**config.mk**
```make
export PLATFORM = asap7
export DESIGN_NAME = dw01_sub_seq_8_2
export DESIGN_NICKNAME = d
export VERILOG_FILES = /design/src/rtl/dw01_sub_seq_8_2.sv
export SDC_FILE = /design/constraint.sdc
export NUM_CORES = 1
export LEC_CHECK = 0
export BUFFER_PORTS_ARGS = -buffer_cell BUFx2_ASAP7_75t_R
export CORE_ASPECT_RATIO = 1.1
export CORE_MARGIN = 1.2
export CORE_UTILIZATION = 60
export CORNER = BC
export DETAILED_ROUTE_END_ITERATION = 12
export GPL_TIMING_DRIVEN = 0
export PLACE_DENSITY = 0.86
export SLEW_MARGIN = 0
export SYNTH_ARGS = -nofsm -noshare
export SYNTH_HDL_FRONTEND = slang
export SYNTH_SLANG_ARGS = --single-unit
```
**constraint.sdc**
```tcl
# times in ps, capacitances in fF
create_clock -name i_clk -period 565 [get_ports i_clk]
set_input_delay 28.25 -clock i_clk [delete_from_list [all_inputs] [get_ports i_clk]]
set_output_delay 28.25 -clock i_clk [all_outputs]
set_load 2 [all_outputs]
```
**src/rtl/dw01_sub_seq_8_2.sv**
```systemverilog
// dw01_sub_seq_8_2: digit-serial subtractor, DIFF = A - B - BI computed DIGIT bits per cycle
module dw01_sub_seq_8_2 #(
  parameter int WIDTH = 8,
  parameter int DIGIT = 2
) (
  input  logic             i_clk,
  input  logic             i_rst,
  input  logic             i_in_valid,
  output logic             o_in_ready,
  input  logic [WIDTH-1:0] i_a,
  input  logic [WIDTH-1:0] i_b,
  input  logic             i_bi,
  output logic             o_out_valid,
  input  logic             i_out_ready,
  output logic [WIDTH-1:0] o_diff,
  output logic             o_bo,
  output logic             o_ovf
);
  localparam int N = WIDTH / DIGIT;
  localparam int CW = N > 1 ? $clog2(N) : 1;
  typedef enum logic [1:0] {IDLE, RUN, DONE} state_t;
  state_t r_state, w_next;
  logic [WIDTH-1:0] r_a, r_b, r_diff;
  logic [CW-1:0] r_cnt;
  logic r_borrow, r_am, r_bm, r_bo, r_ovf;
  logic [DIGIT:0] w_sub;
  logic w_last, w_accept;
  assign w_sub = {1'b0, r_a[DIGIT-1:0]} - {1'b0, r_b[DIGIT-1:0]} - {{DIGIT{1'b0}}, r_borrow};
  assign w_last = r_cnt == CW'(N - 1);
  assign w_accept = r_state == IDLE && i_in_valid;
  assign o_in_ready = r_state == IDLE;
  assign o_out_valid = r_state == DONE;
  assign o_diff = r_diff;
  assign o_bo = r_bo;
  assign o_ovf = r_ovf;
  always_comb begin
    w_next = r_state;
    w_next = w_accept ? RUN :
             (r_state == RUN && w_last) ? DONE :
             (r_state == DONE && i_out_ready) ? IDLE : r_state;
  end
  always_ff @(posedge i_clk or posedge i_rst)
    if (i_rst) r_state <= IDLE;
    else r_state <= w_next;
  // Operand MSBs are kept aside because the shift registers consume them before overflow is known.
  always_ff @(posedge i_clk or posedge i_rst)
    if (i_rst) begin
      r_a <= '0;
      r_b <= '0;
      r_borrow <= 1'b0;
      r_cnt <= '0;
      r_am <= 1'b0;
      r_bm <= 1'b0;
      r_diff <= '0;
      r_bo <= 1'b0;
      r_ovf <= 1'b0;
    end else if (w_accept) begin
      r_a <= i_a;
      r_b <= i_b;
      r_borrow <= i_bi;
      r_cnt <= '0;
      r_am <= i_a[WIDTH-1];
      r_bm <= i_b[WIDTH-1];
    end else if (r_state == RUN) begin
      r_a <= r_a >> DIGIT;
      r_b <= r_b >> DIGIT;
      r_borrow <= w_sub[DIGIT];
      r_cnt <= r_cnt + CW'(1);
      r_diff <= {w_sub[DIGIT-1:0], r_diff[WIDTH-1:DIGIT]};
      if (w_last) begin
        r_bo <= w_sub[DIGIT];
        r_ovf <= (r_am != r_bm) & (w_sub[DIGIT-1] != r_am);
      end
    end
endmodule

```
==> results of run 1 <==
worst max-delay path, stage by stage, from the launching register on:
cell,delay [ps]
DFFASRHQNx1,42
INVx1,15
FAx1,18
INVx1,13
FAx1,58
AND3x1,24
OA31x2,20
timing repair:
action	CTS	global route
setup buffers	0	0
gates resized for setup	0	0
hold buffers	0	1
hold endpoints to repair	0	1
sequential cells by signal, indices dropped and copies added (netlist names):
register and count:
o_diff 8, r_a 8, r_b 8, r_cnt 2, r_state 2, o_bo 1, o_ovf 1, r_am 1
r_bm 1, r_borrow 1
through the flow:
step	cell area [sq um]	hold WS [ps]	util	setup WS, ps	instances
floorplan	25.3	31.2	-	380	189
global placement	29.0	39.5	0.785	369	267
detailed placement	29.0	39.7	0.785	364	267
CTS	29.6	1.65	0.802	360	274
global route	29.7	0.664	0.804	354	275
finish	29.7	3.20	0.804	361	275
layout by cell type, fill, tap and decap left out:
cell type and count:
AND2x2 5, AND3x1 2, AND3x4 1, AND4x1 2, AO21x1 9, AO21x2 10, AO221x1 1, AO31x2 1
AO32x1 13, AOI21x1 1, BUFx2 42, BUFx3 2, BUFx6f 4, BUFx8 1, DFFASRHQNx1 33, FAx1 2
INVx1 33, INVx2 1, INVx3 1, NAND2x1 1, NAND3x2 1, NOR2x1 1, NOR3x1 1, OA211x2 4
OA21x2 12, OA31x2 1, OAI21x1 1, OR2x2 1, OR3x1 8, OR4x1 1, TIEHIx1 33
worst paths after layout:
check                                 end  depth (start not counted)
worst max-delay path                o_ovf                          6
worst min-delay path               r_a[6]                          2
worst max register to register      o_ovf                          6
worst min register to register       o_bo                          1
max in group asynchronous          r_b[3]                          2
min in group asynchronous       o_diff[4]                          2
cell type report:
| cell class | count | area [sq um] |
|---|---|---|
| inverter | 35 | 1.57 |
| tie | 33 | 1.44 |
| tap | 46 | 1.34 |
| clock buffer | 7 | 0.612 |
| timing repair buffer | 33 | 2.41 |
| multi-input combinational | 79 | 8.79 |
| buffer | 9 | 0.977 |
| fill | 178 | 7.23 |
| sequential | 33 | 12.5 |
layer usage:
metal	up-vias	routed length (um)	global-route usage	part of all wire
M7	-	0	0	0
M6	0	0	0	0
M5	0	22	0.0335	0.048
M4	24	55	0.0368	0.12
M3	140	232	0.165	0.51
M2	910	144	0.164	0.32
M1	636	-	-	-
kinds of logic (layout without fill, tap and decap cells):
| family | count (synthesis) | in the layout | synth area share |
|---|---|---|---|
| AO/OA/AOI/OAI | 53 | 53 | 0.245 |
| adder cells (fa/ha/maj) | 2 | 2 | 0.0171 |
| buffers and inverters | 44 | 84 | 0.107 |
| flip-flops | 33 | 33 | 0.523 |
| other | 1 | 33 | 0.00183 |
| AND/OR/NAND/NOR | 24 | 24 | 0.106 |
power breakdown:
| group | internal (mW) | switching [mW] | total [mW] | leakage, nW |
|---|---|---|---|---|
| sequential | 0.136 | 0.0180 | 0.154 | 3.75 |
| clock | 0.0221 | 0.0271 | 0.0491 | 0.413 |
| combinational | 0.122 | 0.124 | 0.245 | 9.62 |
| total | 0.280 | 0.169 | 0.449 | 13.8 |
cells in the mapped netlist (2+ instances only):
library cell,number
DFFASRHQNx1,33
INVx1,33
AO32x1,13
OA21x2,12
AO21x2,10
AO21x1,9
OR3x1,8
AND2x2,5
BUFx6f,4
OA211x2,4
BUFx2,3
AND3x1,2
AND4x1,2
BUFx3,2
FAx1,2
==> flow_metrics.tcl, run 1 <==
set metrics [dict create \
    hold_path.class "in2reg" \
    startpoint "r_b[0]" \
    report.power.total_mw 0.449 \
    globalplace.congestion 0.483 \
    synth_top_area_frac 0.523 \
    leakage_nw 13.8 \
    worstHoldStart "i_a[6]" \
    critPathCaptureType "flip-flop" \
    worst-path-max-fanout 3 \
    synth_cell_type_count 30 \
    synth_top_cell_by_area "DFFASRHQNx1" \
    start_kind "flip-flop" \
    h-tree-depth 2 \
    finalCritPeriodShare 0.361 \
    insertion_delay_ps 37 \
    placeableCoreArea_sq_um 36.9 \
    clock-root-buffer "BUFx2" \
    path_class "reg2reg" \
    routed_wl_um 455 \
    ys_async_sr_fraction 1.00 \
    clockBufferDepth 2 \
    relSlewSlack 0.373 \
    grt_use_total 0.0812 \
    finalNetCount 252 \
    core.rowCount 23 \
    ys_warn_count 1 \
    yosysSeqAreaShare 0.523 \
    port-buffer-count 32 \
    insertedDiodeCount 0 \
    synth_top_flop_cell "DFFASRHQNx1" \
    vias 1710 \
    outcome "finished clean" \
    ant_nets 0 \
    cts_tree "done" \
    slew_viol_final 0 \
    rsz0062_at_grt "false" \
    power.density_mw_per_mm2 15100 \
    place_hpwl_um 351 \
    cap_violations 0 \
    start_util 0.648 \
    final-hold-violation-count 0 \
    setup_viol 0 \
    rrSetupSlack_ps 361 \
    cts.clk_slew.worst_paths_ps 21 \
    ys_ff_latch 33 \
    r2r_start "r_b[0]" \
    ir_drop_v 0.00468 \
    drt-wirelength-per-cell_um 1.65 \
    clock_sinks 33 \
    netlist_instances 157 \
    grt-ovfl-total 0 \
    skew_ps 3.22 \
    tightest_slew_ps 201 \
    fin_tns_setup_ps 0 \
    syn_avg_cell_area_sq_um 0.152 \
    grt_pass1_wl_um 765 \
    max_freq_ghz 4.90 \
    area_growth_pct 24.1 \
    synthTopCellsByArea "DFFASRHQNx1, AO32x1, INVx1" \
    arrival_ps 229 \
    firstDrtPassIters 4 \
    grt_max_degree 34 \
    drt_iter0_drc 48 \
    drt_drc_violations_left 0 \
    finalCriticalPeriod_ps 204 \
    netlist_area_sq_um 23.9 \
    drive_gt1_frac 0.380 \
    grt_pass1_vias 1717 \
    numCtsBuffers 5 \
    dieArea_sq_um 75.9 \
    pin_count 33 \
    die_h_um 9.02 \
    die_x_um 8.42 \
    cp.required_ps 590 \
    vias_per_cell 6.22 \
]
No activity file was read; power rests on OpenSTA's default activity.
==> run 2: changes to the inputs <==
--- a/config.mk
+++ b/config.mk
@@ -8,11 +8,11 @@
 export BUFFER_PORTS_ARGS = -buffer_cell BUFx2_ASAP7_75t_R
 export CORE_ASPECT_RATIO = 1.1
 export CORE_MARGIN = 1.2
-export CORE_UTILIZATION = 60
+export CORE_UTILIZATION = 50
 export CORNER = BC
 export DETAILED_ROUTE_END_ITERATION = 12
 export GPL_TIMING_DRIVEN = 0
-export PLACE_DENSITY = 0.86
+export PLACE_DENSITY = 0.77
 export SLEW_MARGIN = 0
 export SYNTH_ARGS = -nofsm -noshare
 export SYNTH_HDL_FRONTEND = slang
==> constraint.sdc (replaced) <==
# times in ps, capacitances in fF
create_clock -name i_clk -period 178 [get_ports i_clk]
set_input_delay 8.9 -clock i_clk [delete_from_list [all_inputs] [get_ports i_clk]]
set_output_delay 8.9 -clock i_clk [all_outputs]
set_load 2 [all_outputs]
==> flow_metrics.tcl, run 2 (synthesized netlist as in run 1, its figures left out) <==
set metrics [dict create \
    drive_gt1_frac 0.451 \
    drt-wirelength-per-cell_um 1.53 \
    drt_drc_violations_left 0 \
    clock_sinks 33 \
    power.density_mw_per_mm2 47300 \
    leakage_nw 15.3 \
    skew_ps 3.02 \
    dieArea_sq_um 86.8 \
    pin_count 33 \
    drt_iter0_drc 62 \
    grt_pass1_vias 1771 \
    numCtsBuffers 5 \
    worst-path-max-fanout 3 \
    setup_viol 2 \
    fin_ws_ps -10.3 \
    globalplace.congestion 0.492 \
    outcome "finished with violations" \
    die_h_um 9.65 \
    final-hold-violation-count 0 \
    die_x_um 8.99 \
    grt_max_degree 34 \
    routed_wl_um 470 \
    critPathCaptureType "flip-flop" \
    m3WireLength_um 243 \
    start_util 0.521 \
    clockBufferDepth 2 \
    insertion_delay_ps 37 \
    grt_use_total 0.0725 \
    insertedDiodeCount 0 \
    max_stage_delay_ps 52 \
    crit_top_cell "FAx1" \
    port-buffer-count 32 \
    rsz0062_at_grt "true" \
    max_freq_ghz 5.31 \
    clock-root-buffer "BUFx2" \
    crit_path_top_delay_cell "DFFASRHQNx1" \
    vias_per_cell 5.79 \
    cts.clk_slew.worst_paths_ps 22 \
    cp.required_ps 202 \
    finalCritPeriodShare 1.06 \
    dr_wl_m4_um 44 \
    grt_pass1_wl_um 779 \
    hold_path.class "in2reg" \
    critPathTopFamily "flip-flops" \
    path_class "reg2reg" \
    place_hpwl_um 339 \
    firstDrtPassIters 3 \
    finalNetCount 277 \
    placeableCoreArea_sq_um 45.9 \
    ir_drop_v 0.00887 \
    core.rowCount 26 \
    fin_tns_setup_ps -10.8 \
    grt-ovfl-total 0 \
    tightest_slew_ps 199 \
    mostFrequentLayoutCells "BUFx2, DFFASRHQNx1, TIEHIx1" \
    path_buf_inv 2 \
    ant_nets 0 \
    slew_viol_final 0 \
    cts_tree "done" \
    m2_length_um 161 \
    relSlewSlack 0.378 \
    area_growth_pct 34.2 \
    layout_commonest_cell "BUFx2" \
    violations "setup timing" \
    vias 1776 \
    arrival_ps 213 \
    dp_slack_ps -13.5 \
    finalCriticalPeriod_ps 188 \
    cap_violations 0 \
    path_cells "FAx1 -> INVx1 -> FAx1 -> BUFx3 -> AND3x1 -> OA31x2" \
    start_kind "flip-flop" \
    h-tree-depth 2 \
]
[run 2: repair_timing]
action | CTS | global route
setup buffers | 3 | 0
pin swaps | 2 | 1
hold buffers | 23 | 0
resized for setup | 0 | 3
endpoints found under the setup margin | 3 | 4
endpoints found under the hold margin | 20 | 0
[run 2: worst paths after layout]
check	startpoint	cells after the start	endpoint	slack [ps]
max in group asynchronous	i_rst	2	r_borrow	127
max	r_a[0]	6	o_ovf	-10
min in group asynchronous	i_rst	2	r_am	21
min reg2reg	o_bo	1	o_bo	41
min	i_in_valid	3	r_state[0]	3
max reg2reg	r_a[0]	6	o_ovf	-10
[run 2: through the flow]
stage               instance area [sq um]   util  hold slack (ps)  total power, mW  std cells
finish                               32.1  0.699             2.97             1.52        307
floorplan                            25.3      -             11.8             1.14        189
global route                         32.1  0.699             1.08             1.57        307
CTS                                  32.0  0.698             2.18             1.51        307
global placement                     29.2  0.636             23.7             1.26        273
detailed placement                   29.2  0.636             24.2             1.27        273
[run 2: per-layer routing]
layer  share of wire  vias to the layer above  GRT usage
M7                 0                        -          0
M6                 0                        0          0
M5             0.045                        0     0.0269
M4             0.094                       21     0.0295
M3              0.52                       98      0.157
M2              0.34                      970      0.138
M1                 -                      687          -
[run 2: area by class of cell]
| cell class | count | area (sq um) |
|---|---|---|
| fillers | 246 | 13.8 |
| flip-flops and latches | 33 | 12.5 |
| multi-input cells | 79 | 8.79 |
| repair buffers | 58 | 4.27 |
| inverters | 35 | 1.60 |
| well taps | 52 | 1.52 |
| tie cells | 33 | 1.44 |
| plain buffers | 9 | 1.02 |
| clock buffers | 8 | 0.904 |
[run 2: worst register-to-register path: cells and delay by family (launching register included)]
family / cells / stage delay (ps)
DFF: 1 / 52
and+or+nand+nor: 1 / 19
adders and majority gates: 2 / 52
AOI/OAI and AO/OA: 1 / 20
buffers and inverters: 2 / 33
[run 2: report_power, final]
group | leakage (nW) | switching, mW | internal [mW]
Sequential | 3.75 | 0.0586 | 0.433
Combinational | 10.9 | 0.395 | 0.417
Clock | 0.718 | 0.0930 | 0.120
Total | 15.3 | 0.547 | 0.970
==> run 3: changes to the inputs <==
==> constraint.sdc (replaced) <==
# times in ps, capacitances in fF
create_clock -name i_clk -period 170 [get_ports i_clk]
set_input_delay 8.5 -clock i_clk [delete_from_list [all_inputs] [get_ports i_clk]]
set_output_delay 8.5 -clock i_clk [all_outputs]
set_load 2 [all_outputs]
==> flow_metrics.tcl, run 3 (synthesized netlist as in run 1, its figures left out) <==
set metrics [dict create \
    place_hpwl_um 341 \
    hold_path.class "in2reg" \
    multi_input_area_sq_um 8.79 \
    critPathTopFamily "flip-flops" \
    ir_drop_v 0.0105 \
    grt_use_total 0.0715 \
    h-tree-depth 2 \
    dieArea_sq_um 86.8 \
    finalNetCount 281 \
    report.power.total_mw 1.62 \
    cts_tree "done" \
    nFillCells 246 \
    arrival_ps 214 \
    place_inst 273 \
    setup_viol 2 \
    critPathCaptureType "flip-flop" \
    ff_latch_area_sq_um 12.5 \
    final-hold-violation-count 0 \
    max_stage_delay_ps 52 \
    crit_end "o_ovf" \
    max_freq_ghz 5.27 \
    finalCritPeriodShare 1.12 \
    mostFrequentLayoutCells "BUFx2, DFFASRHQNx1, TIEHIx1" \
    layout_commonest_cell "BUFx2" \
    die_x_um 8.99 \
    grt_pass1_wl_um 763 \
    drt_drc_violations_left 0 \
    cp.depth 6 \
    r2r_cells 6 \
    routed_wl_um 470 \
    clock-root-buffer "BUFx2" \
    fin_ws_ps -19.6 \
    clockBufferDepth 2 \
    dp_slack_ps -22.7 \
    firstDrtPassIters 4 \
    violations "setup timing" \
    start_util 0.521 \
    drt_iter0_drc 30 \
    die_h_um 9.65 \
    tightest_slew_ps 199 \
    core.rowCount 26 \
    grt_pass1_vias 1751 \
    startpoint "r_a[0]" \
    cp.required_ps 194 \
    area_growth_pct 36.1 \
    r2r_start "r_a[0]" \
    rsz0062_at_grt "true" \
    slew_viol_final 0 \
    crit_top_cell "FAx1" \
    grt-ovfl-total 0 \
    start_kind "flip-flop" \
    path_class "reg2reg" \
    skew_ps 3.00 \
    regToRegEndpoint "o_ovf" \
    final_cell_count_no_fill 311 \
    globalplace.congestion 0.492 \
    insertion_delay_ps 37 \
    port-buffer-count 32 \
    drive_gt1_frac 0.456 \
    numCtsBuffers 5 \
    clock_sinks 33 \
    path_buf_inv 2 \
    worst-path-max-fanout 3 \
    finalCriticalPeriod_ps 190 \
    drt-wirelength-per-cell_um 1.51 \
    cts.clk_slew.worst_paths_ps 22 \
    whs_ps 2.85 \
    rrSetupSlack_ps -20 \
    power.density_mw_per_mm2 49900 \
    vias 1802 \
    pin_count 33 \
    ant_nets 0 \
    crit_path_top_delay_cell "DFFASRHQNx1" \
    path_cells "FAx1 -> INVx1 -> FAx1 -> BUFx3 -> AND3x1 -> OA31x2" \
    cap_violations 0 \
    grt_max_degree 34 \
    relSlewSlack 0.377 \
    insertedDiodeCount 0 \
    vias_per_cell 5.79 \
    leakage_nw 15.8 \
    outcome "finished with violations" \
    placeableCoreArea_sq_um 45.9 \
]
==> run 3: worst min-delay path by stage <==
stage,startpoint,to,slack (ps),cells past startpoint
detailed placement,i_a[6],r_a[6],24,2
global placement,i_a[6],r_a[6],23,2
CTS,i_in_valid,r_am,1,3
floorplan,i_a[6],r_a[6],11,1
global route,i_in_valid,r_state[0],2,3
finish,i_in_valid,r_state[0],3,3
==> run 3: layout make-up <==
type                       instances  area share
tie                               33      0.0444
clock buffer                       8      0.0278
multi-input combinational         79       0.270
timing repair buffer              62       0.142
tap                               52      0.0466
inverter                          35      0.0493
buffer                             9      0.0345
sequential                        33       0.385
==> run 3: layer usage <==
| metal | wire, um | share of wire | track usage | up-vias |
|---|---|---|---|---|
| M7 | 0 | 0 | 0 | - |
| M6 | 0 | 0 | 0 | 0 |
| M4 | 47 | 0.10 | 0.0295 | 23 |
| M2 | 160 | 0.34 | 0.134 | 974 |
| M1 | - | - | - | 695 |
| M3 | 238 | 0.51 | 0.153 | 110 |
| M5 | 24 | 0.051 | 0.0305 | 0 |
==> run 3: repair_timing <==
action                                  4_1_cts  5_1_grt
hold buffers                                 23        0
pin swaps                                     2        2
endpoints found under the hold margin        20        0
endpoints found under the setup margin        4        4
gates resized for setup                       4        3
setup buffers                                 3        4
cloned                                        0        0
==> run 3: metrics by stage <==
stage,area (sq um),TNS [ps],utilization
finish,32.5,-27.9,0.709
global placement,29.2,-31.5,0.636
CTS,32.1,-33.9,0.700
floorplan,25.3,-19.5,-
detailed placement,29.2,-37.5,0.636
global route,32.5,-36.4,0.709
==> run 3: worst min-delay path, cell delays in order <==
cell    delay (ps)
BUFx2           15
AO21x1          15
AND2x2          14
==> run 3: power by group <==
group | internal [mW] | total [mW] | switching (mW)
clock | 0.126 | 0.222 | 0.0961
sequential | 0.453 | 0.514 | 0.0610
combinational | 0.464 | 0.885 | 0.421
total | 1.04 | 1.62 | 0.578
